[config.mk]
export PLATFORM = ihp-sg13g2
export DESIGN_NAME = regfile_wr_arbiter_flat
export DESIGN_NICKNAME = d
export VERILOG_FILES = /design/src/rtl/regfile_wr_arbiter_if.sv /design/src/rtl/regfile_wr_arbiter.sv /design/src/flat_wrapper.sv
export SDC_FILE = /design/constraint.sdc
export NUM_CORES = 1
export LEC_CHECK = 0
export BUFFER_PORTS_ARGS = -buffer_cell sg13g2_buf_4
export CORE_MARGIN = 20
export CORE_UTILIZATION = 35
export DETAILED_ROUTE_END_ITERATION = 7
export GPL_ROUTABILITY_DRIVEN = 0
export GPL_TIMING_DRIVEN = 0
export PLACE_DENSITY = 0.59
export SETUP_SLACK_MARGIN = 0.5
export SYNTH_ARGS = -nofsm -noshare
export SYNTH_HDL_FRONTEND = slang
export SYNTH_SLANG_ARGS = --single-unit
[constraint.sdc]
create_clock -name clk -period 2.3 [get_ports clk]
set_input_delay 0.46 -clock clk [delete_from_list [all_inputs] [get_ports clk]]
set_output_delay 0.46 -clock clk [all_outputs]
set_load 0.005 [all_outputs]
[src/rtl/regfile_wr_arbiter_if.sv]
// Writeback request bundle: two requesters, each with a valid/ready handshake,
// a destination register address and write data.
interface regfile_wr_arbiter_if #(
    parameter int WIDTH  = 64,
    parameter int ADDR_W = 5
);
    logic              req0_valid;
    logic [ADDR_W-1:0] req0_addr;
    logic [WIDTH-1:0]  req0_data;
    logic              req0_ready;
    logic              req1_valid;
    logic [ADDR_W-1:0] req1_addr;
    logic [WIDTH-1:0]  req1_data;
    logic              req1_ready;

    modport master (
        output req0_valid, req0_addr, req0_data,
        input  req0_ready,
        output req1_valid, req1_addr, req1_data,
        input  req1_ready
    );

    modport slave (
        input  req0_valid, req0_addr, req0_data,
        output req0_ready,
        input  req1_valid, req1_addr, req1_data,
        output req1_ready
    );
endinterface

[src/rtl/regfile_wr_arbiter.sv]
// Round-robin arbiter for one register-file write port shared by the ALU and
// load writeback paths, with a registered one-hot enable stage.
module regfile_wr_arbiter #(
    parameter int WIDTH    = 64,
    parameter int NREG     = 32,
    parameter int ADDR_W   = 5,
    parameter int ZERO_REG = 31,
    parameter int CNT_W    = 8
) (
    input  logic                 clk,
    input  logic                 reset,
    input  logic                 stall,
    regfile_wr_arbiter_if.slave  req,
    output logic [NREG-1:0]      wr_en,
    output logic [WIDTH-1:0]     wr_data,
    output logic                 grant_id,
    output logic [CNT_W-1:0]     conflict_cnt
);
    logic              prio_reg, prio_next;
    logic [NREG-1:0]   wr_en_reg, wr_en_next;
    logic [WIDTH-1:0]  wr_data_reg, wr_data_next;
    logic              grant_id_reg, grant_id_next;
    logic [CNT_W-1:0]  conflict_cnt_reg, conflict_cnt_next;

    logic              active;
    logic              grant0, grant1;
    logic              ready0, ready1;
    logic              xfer;
    logic              contention;
    logic [ADDR_W-1:0] sel_addr;

    always_comb begin
        active     = reset & ~stall;
        // A lone requester always wins; on a tie prio names the winner.
        grant0     = req.req0_valid & (~req.req1_valid | ~prio_reg);
        grant1     = req.req1_valid & (~req.req0_valid | prio_reg);
        ready0     = active & grant0;
        ready1     = active & grant1;
        xfer       = ready0 | ready1;
        contention = active & req.req0_valid & req.req1_valid;
        sel_addr   = ready1 ? req.req1_addr : req.req0_addr;
    end

    assign req.req0_ready = ready0;
    assign req.req1_ready = ready1;

    genvar gi;
    generate
        for (gi = 0; gi < NREG; gi++) begin : g_dec
            // The hardwired-zero register never receives an enable.
            assign wr_en_next[gi] = xfer && (sel_addr == ADDR_W'(gi)) && (gi != ZERO_REG);
        end
    endgenerate

    always_comb begin
        wr_data_next      = wr_data_reg;
        grant_id_next     = grant_id_reg;
        prio_next         = prio_reg;
        conflict_cnt_next = conflict_cnt_reg;
        if (xfer) begin
            wr_data_next  = ready1 ? req.req1_data : req.req0_data;
            grant_id_next = ready1;
            prio_next     = ~ready1;
        end
        if (contention && (conflict_cnt_reg != {CNT_W{1'b1}})) begin
            conflict_cnt_next = conflict_cnt_reg + CNT_W'(1);
        end
    end

    always_ff @(posedge clk) begin
        if (!reset) begin
            wr_en_reg        <= '0;
            wr_data_reg      <= '0;
            grant_id_reg     <= 1'b0;
            prio_reg         <= 1'b0;
            conflict_cnt_reg <= '0;
        end else begin
            wr_en_reg        <= wr_en_next;
            wr_data_reg      <= wr_data_next;
            grant_id_reg     <= grant_id_next;
            prio_reg         <= prio_next;
            conflict_cnt_reg <= conflict_cnt_next;
        end
    end

    assign wr_en        = wr_en_reg;
    assign wr_data      = wr_data_reg;
    assign grant_id     = grant_id_reg;
    assign conflict_cnt = conflict_cnt_reg;
endmodule

[src/flat_wrapper.sv]
// flat-port wrapper written by rule: the top's interface ports become plain ports
module regfile_wr_arbiter_flat 
#(
    parameter int WIDTH    = 64,
    parameter int NREG     = 32,
    parameter int ADDR_W   = 5,
    parameter int ZERO_REG = 31,
    parameter int CNT_W    = 8
)
  (clk, reset, stall, wr_en, wr_data, grant_id, conflict_cnt, req_req0_valid, req_req0_addr, req_req0_data, req_req0_ready, req_req1_valid, req_req1_addr, req_req1_data, req_req1_ready);
  regfile_wr_arbiter_if #(.WIDTH(WIDTH), .ADDR_W(ADDR_W)) req_i ();
  input  logic clk;
  input  logic reset;
  input  logic stall;
  output logic [NREG-1:0] wr_en;
  output logic [WIDTH-1:0] wr_data;
  output logic grant_id;
  output logic [CNT_W-1:0] conflict_cnt;
  input wire logic [$bits(req_i.req0_valid)-1:0] req_req0_valid;
  input wire logic [$bits(req_i.req0_addr)-1:0] req_req0_addr;
  input wire logic [$bits(req_i.req0_data)-1:0] req_req0_data;
  output wire logic [$bits(req_i.req0_ready)-1:0] req_req0_ready;
  input wire logic [$bits(req_i.req1_valid)-1:0] req_req1_valid;
  input wire logic [$bits(req_i.req1_addr)-1:0] req_req1_addr;
  input wire logic [$bits(req_i.req1_data)-1:0] req_req1_data;
  output wire logic [$bits(req_i.req1_ready)-1:0] req_req1_ready;
  assign req_i.req0_valid = req_req0_valid;
  assign req_i.req0_addr = req_req0_addr;
  assign req_i.req0_data = req_req0_data;
  assign req_req0_ready = req_i.req0_ready;
  assign req_i.req1_valid = req_req1_valid;
  assign req_i.req1_addr = req_req1_addr;
  assign req_i.req1_data = req_req1_data;
  assign req_req1_ready = req_i.req1_ready;
  regfile_wr_arbiter #(.WIDTH(WIDTH), .NREG(NREG), .ADDR_W(ADDR_W), .ZERO_REG(ZERO_REG), .CNT_W(CNT_W)) u_core (.clk(clk), .reset(reset), .stall(stall), .req(req_i), .wr_en(wr_en), .wr_data(wr_data), .grant_id(grant_id), .conflict_cnt(conflict_cnt));
endmodule
==> metrics.md, run 1 <==
| Metric | Value |
|---|---|
| Min Hold Slack | 0.307 ns |
| Max-slew headroom | 85.4% |
| Detailed placer's ending HPWL | 24.5 mm |
| Metal3 Use GR | 15.1% |
| Final setup viols | 0 |
| Final Skew | 0.0197 ns |
| RR Startpoint | u_core.prio_reg |
| Crit path capture type | output port |
| Tot GR Track Use | 9.32% |
| PwrDens | 311 nW/um^2 |
| Count leader, synth | a21oi_1 |
| Total Power | 4630 uW |
| Req. time, crit path | 1.84 ns |
| Vias per cell | 5.44 |
| Synth top area cells | dfrbpq_1 (55%), a21oi_1 (13%), o21ai_1 (7.7%), nand2_1 (6.2%), buf_1 (2.4%) |
| # IOs | 250 |
| Crit share post-route | 76.0% |
| Hold_sp | u_core.grant_id |
| NetSw | 763 uW |
| Pre-CTS WS | -0.0813 ns |
| Top-area cell type share of the netlist area | 54.5% |
| Final hold viol count | 0 |
| Status | finished with violations |
| Share of power burned in registers | 55.9% |
| Placed cell count | 956 |
| CTS max path bufs | 2 |
| Worst-path cell chain | buf_4, nand3b_1, or2_1, buf_4, inv_4, buf_8, buf_8, buf_8, buf_4 |
| Vias | 5359 |
| Metal4 WL | 804 um |
| Lkg Pwr | 0.814 uW |
| Multi-input logic area | 3670 sq um |
| Metal2 Usage GRT | 23.0% |
| Die Wd | 204 um |
| Clk sink count | 105 |
| Clock-pin slew on the worst setup and hold paths | 0.03 ns |
| Synthesis warning total | 1 |
| Initial Util | 36.3% |
| Share of layout cells above drive strength 1 | 29.3% |
| Crit path kind | in -> out |
| Worst path slowest cell | or2_1 |
| Crit. Startpoint | stall |
| Port buffer count | 243 |
| Number of synthesized register bits | 105 |
| Synth unique cells | 32 |
| Register area | 5140 sq um |
| TritonCTS buffer count | 17 |
| Nets | 1123 |
| Achievable Freq | 0.572 GHz |
| Clock Latency Late Sink | 0.31 ns |
| Avg Inst Size Synth | 16.6 sq um |
| Crit path capture | req_req1_ready |
| CTS tree | done |
| WL Metal2 | 15.2 mm |
| Failing checks | fanout limit |
| Critical path startpoint category | input port |
| Max reg flops | 64 |
| VDD IR max | 0.00519 V |
| Slew Limit Fails | 0 |
| Terminus of the critical flop-to-flop path | u_core.wr_data[41] |
| Diode count | 0 |
| First-pass GRT wire length | 43.0 mm |
| R2R depth | 9 |
| Hold Crit Class | reg -> reg |
| R2R Setup Slk | 0.83 ns |
| Post-route ant nets | 0 |
| Net Sw Frac | 16.5% |
| Finished Layout Cells | 985 |
| Clock power frac | 34.2% |
| Worst Path Arrival | 1.29 ns |
| Die Y | 204 um |
| Cell taking the most area after synthesis | dfrbpq_1 |
| DIE AREA | 41700 sq um |
| Worst Path Max Fanout | 8 |
| Max cap viols | 0 |
| Fillers | 1431 |
| Final wirelength | 29.1 mm |
| Least-Margin Pin Slew | 0.366 ns |
| Initial antenna violation count | 0 |
| WL/cell | 29.5 um |
| Max-fanout violation count | 1 |
| Netlist Area Pre-Place | 9430 sq um |
| GR Overflow Total | 0 |
| First drt pass iteration count | 4 |
| Crit-path max cell delay | 0.15 ns |
| # rows | 42 |
| Mapped Cells | 569 |
| Crit path time final | 1.75 ns |
| Unrepaired setup endpoints after global routing | true |
| 1st-iter DRT viols | 197 |
| Metal4 GRT Util | 0.0634% |
| Setup WS post-layout | 0.552 ns |
| Layout area overhead | 57.6% |
| Vias in the first global route | 5718 |
| Sequential-to-total area share from yosys stat | 54.5% |
| Most common flop cell mapped by yosys | dfrbpq_1 |
| H-tree Lvls | 4 |
| Top cells by count, synth | a21oi_1 (133), dfrbpq_1 (105), nand2_1 (81) |
| Comb power frac | 9.8% |
| Metal3 WL | 13.0 mm |
| CTS root buffer | buf_8 |
| Global route hottest layer | Metal2 |
| Largest net degree at the start of global routing | 17 |
| P_int | 3860 uW |
| DRC Markers | 0 |
| # Taps | 0 |
| Core area | 26000 sq um |
==> metrics by stage <==
step | utilization, % | instance area (sq um) | TNS, ns
after global placement | 52.8 | 13700 | 0
after detailed placement | 53.9 | 14000 | -0.0813
final | 57.2 | 14900 | 0
after floorplan | - | 10200 | 0
after CTS | 57.0 | 14800 | 0
after global routing | 57.2 | 14900 | 0
==> what timing repair did <==
| item | 4_1_cts | 5_1_grt |
|---|---|---|
| hold buffers | 0 | 0 |
| setup endpoints to repair | 2 | 2 |
| pin swaps | 2 | 3 |
| setup buffers | 2 | 3 |
| resized for setup | 5 | 2 |
==> worst min-delay path by stage <==
stage / endpoint / slack (ns) / cells past startpoint
floorplan: u_core.grant_id / 0.29 / 2
global placement: u_core.grant_id / 0.30 / 2
detailed placement: u_core.grant_id / 0.31 / 2
CTS: u_core.wr_data[61] / 0.29 / 3
global route: u_core.wr_data[61] / 0.26 / 3
finish: u_core.grant_id / 0.31 / 2
==> power by group through the flow <==
stage	Sequential, uW	Clock, uW	Combinational, uW
after floorplan	2600	0	162
after global placement	2610	0	429
after detailed placement	2610	0	450
after CTS	2590	1620	453
after global routing	2590	1690	498
final	2590	1580	455
==> worst max-delay path, delay by kind of cell <==
kind          cells  cell delay, ns
buf+inv           7            0.55
simple gates      2            0.28
==> cell families after synthesis <==
| logic type | share of synthesized area, % |
|---|---|
| AO/OA/AOI/OAI | 21.7 |
| flip-flops | 54.5 |
| AND/OR/NAND/NOR | 16.0 |
| other | 0.154 |
| multiplexers | 1.15 |
| buffers and inverters | 6.48 |
==> metal layers <==
layer | vias to the layer above | share of wire [%]
Metal5 | - | 0.28
Metal4 | 2 | 2.8
Metal3 | 138 | 45
Metal2 | 2431 | 52
Metal1 | 2788 | -
==> cells in the final DEF, fill, tap and decap left out, types with 10 or more instances in the layout <==
cell type,netlist,routed
dfrbpq_1,105,105
buf_8,7,10
a21oi_1,133,133
tiehi,1,105
nand2_1,81,81
nor2_1,11,10
and2_1,12,12
buf_1,31,74
nand3_1,15,15
buf_4,6,249
buf_16,0,16
nand4_1,11,11
nor2b_1,11,11
o21ai_1,80,80
inv_1,11,18
==> cell type report <==
class,instances,area share (%)
flip-flops and latches,105,34.6
repair buffers,288,26.1
multi-input cells,399,24.7
tie cells,106,5.18
clock buffers,17,5.04
plain buffers,51,3.64
inverters,12,0.476
clock inverters,7,0.256
(Power assumes the default switching activity.)
==> run 2: changes to the inputs <==
clock period = 1.73 ns   (was 2.3 ns; I/O delays follow)
==> run 2 against run 1 <==
  * The run still ends with fanout limit unresolved
  * Die area unchanged
  * Sequential power increased by 33%
  * Clock power increased by 34%
  * Critical endpoint unchanged
  * Largest power group unchanged
==> metrics.md, run 2 (synthesis gave the netlist of run 1 again) <==
| Metric | Value |
|---|---|
| Lkg Pwr | 0.799 uW (was 0.814 uW) |
| Final wirelength | 30.5 mm (was 29.1 mm) |
| WL Metal2 | 15.9 mm (was 15.2 mm) |
| Share of layout cells above drive strength 1 | 31.7% (was 29.3%) |
| Clock-pin slew on the worst setup and hold paths | 0.03 ns (about the same) |
| Worst Path Arrival | 0.99 ns (was 1.29 ns) |
| WL/cell | 30.5 um (was 29.5 um) |
| Finished Layout Cells | 1001 (was 985) |
| Detailed placer's ending HPWL | 25.4 mm (was 24.5 mm) |
| Hold Crit Depth | 3 (was 2) |
| Hold endpoint | u_core.wr_data[26] (was u_core.grant_id) |
| Setup WS post-layout | 0.390 ns (was 0.552 ns) |
| RR Startpoint | u_core.prio_reg (unchanged) |
| Layout area overhead | 62.4% (was 57.6%) |
| Vias per cell | 5.60 (was 5.44) |
| Fin util | 58.9% (was 57.2%) |
| Placed cell count | 956 (unchanged) |
| Hold Crit Class | in -> reg (was reg -> reg) |
| DRC Markers | 0 (unchanged) |
| Commonest non-fill, non-tap cell in the layout | buf_4 (unchanged) |
| CTS max path bufs | 2 (unchanged) |
| CTS tree | done (unchanged) |
| Commonest cells after routing, fill and taps aside | buf_4 (254), a21oi_1 (132), tiehi (105), dfrbpq_1 (104), nand2_1 (81) (was buf_4 (249), a21oi_1 (133), dfrbpq_1 (105), tiehi (105), nand2_1 (81)) |
| Crit path time final | 1.34 ns |
| Unrepaired setup endpoints after global routing | true (unchanged) |
| Fillers | 1388 (was 1431) |
| Nets | 1139 (was 1123) |
| Achievable Freq | 0.746 GHz |
| Worst Path Max Fanout | 4 (was 8) |
| Net Sw Frac | 16.9% (was 16.5%) |
| Failing checks | fanout limit (unchanged) |
| Vias | 5608 (was 5359) |
| PwrDens | 406 nW/um^2 (was 311 nW/um^2) |
| Metal4 WL | 831 um (was 804 um) |
| R2R Setup Slk | 0.49 ns (was 0.83 ns) |
| First-pass GRT wire length | 45.3 mm (was 43.0 mm) |
| Critical path startpoint category | input port (unchanged) |
| Req. time, crit path | 1.38 ns (was 1.84 ns) |
| Die Y | 204 um (unchanged) |
| Comb power frac | 10.4% (was 9.8%) |
| GR Overflow Total | 0 (unchanged) |
| Crit share post-route | 77.4% |
| P_int | 5160 uW (was 3860 uW) |
| Clk sink count | 105 (unchanged) |
| 1st-iter DRT viols | 300 (was 197) |
| Port buffer count | 243 (unchanged) |
| Total Power | 6210 uW (was 4630 uW) |
| CTS root buffer | buf_8 (unchanged) |
| Slew Limit Fails | 0 (unchanged) |
| Share of power burned in registers | 55.4% (was 55.9%) |
| Crit path kind | in -> out (unchanged) |
| Largest net degree at the start of global routing | 17 (unchanged) |
| Die Wd | 204 um (unchanged) |
| Clock power frac | 34.2% (about the same) |
| Final setup viols | 0 (unchanged) |
| NetSw | 1050 uW (was 763 uW) |
| VDD IR max | 0.00865 V (was 0.00519 V) |
| Diode count | 0 (unchanged) |
| Max-fanout violation count | 1 (unchanged) |
| # Taps | 0 (unchanged) |
| Hold_sp | req_req0_data[26] (was u_core.grant_id) |
| Terminus of the critical flop-to-flop path | u_core.wr_data[61] (was u_core.wr_data[41]) |
| Post-route ant nets | 0 (unchanged) |
| Core area | 26000 sq um (unchanged) |
| Max cap viols | 0 (unchanged) |
| First drt pass iteration count | 4 (unchanged) |
| Initial Util | 36.3% (unchanged) |
| Final Skew | 0.00600 ns (was 0.0197 ns) |
| # rows | 42 (unchanged) |
| Status | finished with violations (unchanged) |
| Vias in the first global route | 5861 (was 5718) |
| Least-Margin Pin Slew | 0.352 ns (was 0.366 ns) |
| R2R depth | 10 (was 9) |
| DR top layer | Metal5 (unchanged) |
| # IOs | 250 (unchanged) |
| Final hold viol count | 0 (unchanged) |
| Metal3 WL | 13.7 mm (was 13.0 mm) |
| TritonCTS buffer count | 17 (unchanged) |
| H-tree Lvls | 4 (unchanged) |
| Tot GR Track Use | 9.79% (was 9.32%) |
| Max-slew headroom | 86.0% (was 85.4%) |
| DIE AREA | 41700 sq um (unchanged) |
| Max reg flops | 64 (unchanged) |
| Initial antenna violation count | 0 (unchanged) |
| Pre-CTS WS | -0.287 ns (was -0.0813 ns) |
| Clock Latency Late Sink | 0.30 ns (was 0.31 ns) |
| Crit path capture type | output port (unchanged) |
==> run 2: cell count changes in the layout (fill, tap and decap cells not counted) <==
cell	change
buf_2	+11
buf_1	-9
buf_16	+5
buf_4	+5
buf_8	+4
a21oi_1	-1
a21oi_2	+1
dfrbpq_1	-1
dfrbpq_2	+1
inv_4	-1
inv_8	+1
nor3_1	-1
nor3_2	+1
==> run 2: per-stage QoR <==
| stage | setup TNS (ns) | hold WS [ns] | cell area, sq um |
|---|---|---|---|
| final | 0 | 0.202 | 15300 |
| after CTS | 0 | 0.185 | 15100 |
| after global placement | 0 | 0.299 | 13700 |
| after floorplan | 0 | 0.291 | 10200 |
| after global routing | 0 | 0.176 | 15300 |
| after detailed placement | -13.51 | 0.311 | 14000 |
==> run 2: routing by layer <==
layer / GRT usage, % / vias to the layer above
Metal1: - / 2830
Metal2: 24.5 / 2604
Metal3: 15.5 / 172
Metal4: 0.0739 / 2
Metal5: 0.0916 / -
==> run 2: critical path: stages <==
cell      delay, ns
buf_16         0.06
nand3b_1       0.12
or2_1          0.16
buf_8          0.09
inv_8          0.03
buf_16         0.06
buf_16         0.06
buf_16         0.06
==> run 2: area by class of cell <==
cell class,instances,area (sq um),share of cell area (%)
clock buffers,17,749,4.89
clock inverters,7,38.1,0.249
plain buffers,51,608,3.97
repair buffers,304,4250,27.7
inverters,12,78.0,0.509
multi-input cells,399,3680,24.0
tie cells,106,769,5.02
flip-flops and latches,105,5150,33.6
==> run 2: worst max-delay path by stage <==
stage,from,endpoint,slack (ns),depth (start not counted)
2_1_floorplan,stall,req_req1_ready,0.51,5
3_3_place_gp,reset,req_req0_ready,0.18,5
3_5_place_dp,stall,u_core.wr_data[61],-0.29,10
4_1_cts,u_core.prio_reg,req_req1_ready,0.38,7
5_1_grt,stall,req_req1_ready,0.35,8
6_report,stall,req_req1_ready,0.39,8
==> run 2: power groups by stage <==
| stage | registers, uW | logic (uW) | clock network (uW) |
|---|---|---|---|
| floorplan | 3460 | 216 | 0 |
| global placement | 3470 | 571 | 0 |
| detailed placement | 3470 | 603 | 0 |
| CTS | 3440 | 631 | 2160 |
| global route | 3450 | 702 | 2250 |
| finish | 3440 | 648 | 2120 |
==> run 2: timing repair <==
item | in CTS | in global routing
setup buffers | 17 | 4
pin swaps | 5 | 5
endpoints found under the setup margin | 85 | 79
hold buffers | 0 | 0
gates resized for setup | 38 | 19
==> run 3: changes to the inputs <==
ABC_AREA = 1   (was not set)
PLACE_DENSITY = 0.63   (was 0.59)
clock period = 1.12 ns   (was 1.73 ns; I/O delays follow)
==> run 3 against run 2 <==
  * Synthesized cell count is 8.1% lower
  * Largest power group unchanged
  * Clock skew is 0.0016 ns lower
  * Sequential power is 57% higher
  * Total power is 63% higher
  * The flow finishes with violations (fanout limit, setup timing)
  * Setup slack worse by 0.69 ns
  * Count of clock-buffer cells in the layout is 8 higher
  * Register-to-register slack worse by 0.79 ns
  * Wire length is 1.9% lower
  * Clock power is 58% higher
  * First-iteration DRC count is 19% lower
  * Design area is 18% higher
==> metrics.md, run 3 <==
| Metric | Value |
|---|---|
| Status | finished with violations (unchanged) |
| Failing checks | fanout limit, setup timing (was fanout limit) |
| DP Area | 13800 sq um (was 14000 sq um) |
| Max-slew headroom | 90.2% (was 86.0%) |
| Final setup viols | 98 (was 0) |
| Terminus of the critical flop-to-flop path | u_core.wr_en[28] (was u_core.wr_data[61]) |
| Port buffer count | 247 (was 243) |
| Cell taking the most area after synthesis | dfrbpq_1 (unchanged) |
| DRC Markers | 0 (unchanged) |
| Post-route ant nets | 0 (unchanged) |
| Lkg Pwr | 0.662 uW (was 0.799 uW) |
| Die Wd | 200 um (was 204 um) |
| Top-area cell type share of the netlist area | 57.3% (was 54.5%) |
| Worst Path Arrival | 1.60 ns (was 0.99 ns) |
| Multi-input logic area | 3500 sq um (was 3680 sq um) |
| Achievable Freq | 0.706 GHz |
| Commonest cells after routing, fill and taps aside | buf_4 (150), buf_8 (125), o21ai_1 (125), tiehi (105), buf_1 (97) (was buf_4 (254), a21oi_1 (132), tiehi (105), dfrbpq_1 (104), nand2_1 (81)) |
| Net Sw Frac | 16.7% (was 16.9%) |
| Critical path startpoint category | register (was input port) |
| DIE AREA | 40100 sq um (was 41700 sq um) |
| Synthesis warning total | 1 (unchanged) |
| Vias in the first global route | 5653 (was 5861) |
| Count leader, synth | o21ai_1 (was a21oi_1) |
| Avg Inst Size Synth | 17.2 sq um (was 16.6 sq um) |
| Crit path capture | u_core.wr_en[28] (was req_req1_ready) |
| Die Y | 200 um (was 204 um) |
| CTS max path bufs | 2 (unchanged) |
| Hold_buf cts | 0 (unchanged) |
| Detailed placer's ending HPWL | 22.5 mm (was 25.4 mm) |
| Layout area overhead | 101% (was 62.4%) |
| CTS root buffer | buf_8 (unchanged) |
| TritonCTS buffer count | 17 (unchanged) |
| Vias per cell | 5.08 (was 5.60) |
| Fillers | 1032 (was 1388) |
| XOR/XNOR Fraction of Synth Area | 0.647% (was 0%) |
| Hold Crit Class | in -> reg (unchanged) |
| First drt pass iteration count | 4 (unchanged) |
| NetSw | 1700 uW (was 1050 uW) |
| CTS tree | done (unchanged) |
| Number of synthesized register bits | 105 (unchanged) |
| Top cells by count, synth | o21ai_1 (125), dfrbpq_1 (105), a21oi_1 (68) (was a21oi_1 (133), dfrbpq_1 (105), nand2_1 (81)) |
| Most common flop cell mapped by yosys | dfrbpq_1 (unchanged) |
| Netlist Area Pre-Place | 8980 sq um (was 9430 sq um) |
| GR Overflow Total | 0 (unchanged) |
| Mux share of post-synthesis cell area | 0% (was 1.15%) |
| Max cap viols | 0 (unchanged) |
| Initial antenna violation count | 0 (unchanged) |
| Vias | 5268 (was 5608) |
| Largest net degree at the start of global routing | 17 (unchanged) |
| Initial Util | 36.2% (was 36.3%) |
| Share of layout cells above drive strength 1 | 49.1% (was 31.7%) |
| Crit path capture type | register (was output port) |
| 1st-iter DRT viols | 244 (was 300) |
| Finished Cell Area | 18100 sq um (was 15300 sq um) |
| Crit. Startpoint | u_core.prio_reg (was stall) |
| Worst Path Max Fanout | 7 (was 4) |
| Post-synthesis simple-gate area fraction | 16.0% (about the same) |
| Slew Limit Fails | 0 (unchanged) |
| # rows | 41 (was 42) |
| Clock power frac | 33.2% (was 34.2%) |
| Mapped Cells | 523 (was 569) |
| Main combinational cell family by area after synthesis | compound AO/OA/AOI/OAI gates (unchanged) |
| Unrepaired setup endpoints after global routing | true (unchanged) |
| Max-fanout violation count | 1 (unchanged) |
| Crit share post-route | 126% |
| VDD IR max | 0.0132 V (was 0.00865 V) |
| Req. time, crit path | 1.30 ns (was 1.38 ns) |
| Clk sink count | 105 (unchanged) |
| Final Skew | 0.00438 ns (was 0.00600 ns) |
| # IOs | 250 (unchanged) |
| Clock-pin slew on the worst setup and hold paths | 0.03 ns (about the same) |
| Area fraction in compound gates after synthesis | 20.3% (was 21.7%) |
| RR Startpoint | u_core.prio_reg (unchanged) |
| R2R Setup Slk | -0.30 ns (was 0.49 ns) |
| Fin util | 72.9% (was 58.9%) |
| Final hold viol count | 0 (unchanged) |
| Clock Latency Late Sink | 0.30 ns (about the same) |
| # Taps | 0 (unchanged) |
| PwrDens | 561 nW/um^2 (was 406 nW/um^2) |
| R2R depth | 13 (was 10) |
| Setup WS post-layout | -0.296 ns (was 0.390 ns) |
| Crit path kind | reg -> reg (was in -> out) |
| P_int | 8440 uW (was 5160 uW) |
| First-pass GRT wire length | 42.3 mm (was 45.3 mm) |
| Nets | 1168 (was 1139) |
| Crit path time final | 1.42 ns |
| Core area | 24800 sq um (was 26000 sq um) |
| Synth top area cells | dfrbpq_1 (57%), o21ai_1 (13%), a21oi_1 (6.9%), nand2b_1 (6.5%), nor2_1 (2.3%) (was dfrbpq_1 (55%), a21oi_1 (13%), o21ai_1 (7.7%), nand2_1 (6.2%), buf_1 (2.4%)) |
| Commonest non-fill, non-tap cell in the layout | buf_4 (unchanged) |
| H-tree Lvls | 4 (unchanged) |
| Diode count | 0 (unchanged) |
| Synth unique cells | 27 (was 32) |
| Sequential-to-total area share from yosys stat | 57.3% (was 54.5%) |
| Register area | 5300 sq um (was 5150 sq um) |
| Max reg flops | 64 (unchanged) |
| Tot GR Track Use | 9.61% (was 9.79%) |
| Comb power frac | 13.6% (was 10.4%) |
| Least-Margin Pin Slew | 0.245 ns (was 0.352 ns) |
| Share of power burned in registers | 53.2% (was 55.4%) |
| Final wirelength | 29.9 mm (was 30.5 mm) |
| WL/cell | 28.8 um (was 30.5 um) |
==> run 3: worst min-delay path by stage <==
| stage | slack, ns | to | cells after the start | startpoint |
|---|---|---|---|---|
| floorplan | 0.28 | u_core.grant_id | 2 | u_core.grant_id |
| global placement | 0.29 | u_core.grant_id | 2 | u_core.grant_id |
| detailed placement | 0.30 | u_core.prio_reg | 2 | u_core.prio_reg |
| CTS | 0.07 | u_core.wr_data[6] | 3 | reset |
| global route | 0.06 | u_core.wr_data[4] | 3 | req_req1_data[4] |
| finish | 0.08 | u_core.wr_data[5] | 3 | reset |
==> run 3: logic make-up after synthesis <==
group | Yosys count
compound gates | 198
simple gates | 156
flops | 105
buf+inv | 58
xor+xnor | 4
other cells | 2
==> run 3: timing repair <==
item,4_1_cts,5_1_grt
resized for setup,248,128
setup buffers,64,31
pin swaps,29,41
endpoints found under the setup margin,211,211
==> run 3: critical path, cell delays in order (launching register included) <==
cell and delay (ns):
dfrbpq_2 0.19, nor2_2 0.05, nor2_2 0.04, buf_8 0.08
buf_16 0.07, buf_16 0.07, buf_16 0.07, buf_16 0.07
buf_16 0.07, o21ai_1 0.21, nand2b_1 0.14, buf_8 0.12
buf_1 0.08, nor2_2 0.05
==> run 3: through the flow <==
stage / total power, uW / hold WS (ns) / setup TNS (ns) / setup WS [ns] / cells
finish: 10100 / 0.0780 / -19.04 / -0.296 / 1038
global route: 10500 / 0.0645 / -25.67 / -0.365 / 1038
CTS: 10100 / 0.0696 / -15.74 / -0.257 / 1006
detailed placement: 6330 / 0.299 / -135.74 / -1.70 / 910
global placement: 6290 / 0.292 / -18.70 / -0.260 / 874
floorplan: 5730 / 0.281 / -1.10 / -0.0654 / 627
==> run 3: area by class of cell <==
| class | instances | share of cell area (%) |
|---|---|---|
| timing repair buffer | 379 | 37.0 |
| sequential | 105 | 29.4 |
| multi-input combinational | 358 | 19.4 |
| buffer | 41 | 4.48 |
| clock buffer | 25 | 4.47 |
| tie | 106 | 4.26 |
| inverter | 17 | 0.764 |
| clock inverter | 7 | 0.211 |
==> run 3: power by group through the flow <==
stage               Clock, uW  Sequential, uW  Combinational [uW]
floorplan                   0            5350                 377
global placement            0            5360                 929
detailed placement          0            5370                 965
CTS                      3440            5380                1240
global route             3600            5400                1470
finish                   3360            5390                1380
==> run 3: per-layer routing <==
| metal | GRT usage [%] | vias to the layer above | wire length (um) |
|---|---|---|---|
| Metal2 | 23.7 | 2403 | 16700 |
| Metal3 | 15.6 | 81 | 12800 |
| Metal5 | 0 | - | 0 |
| Metal4 | 0.0223 | 0 | 413 |
| Metal1 | - | 2784 | - |
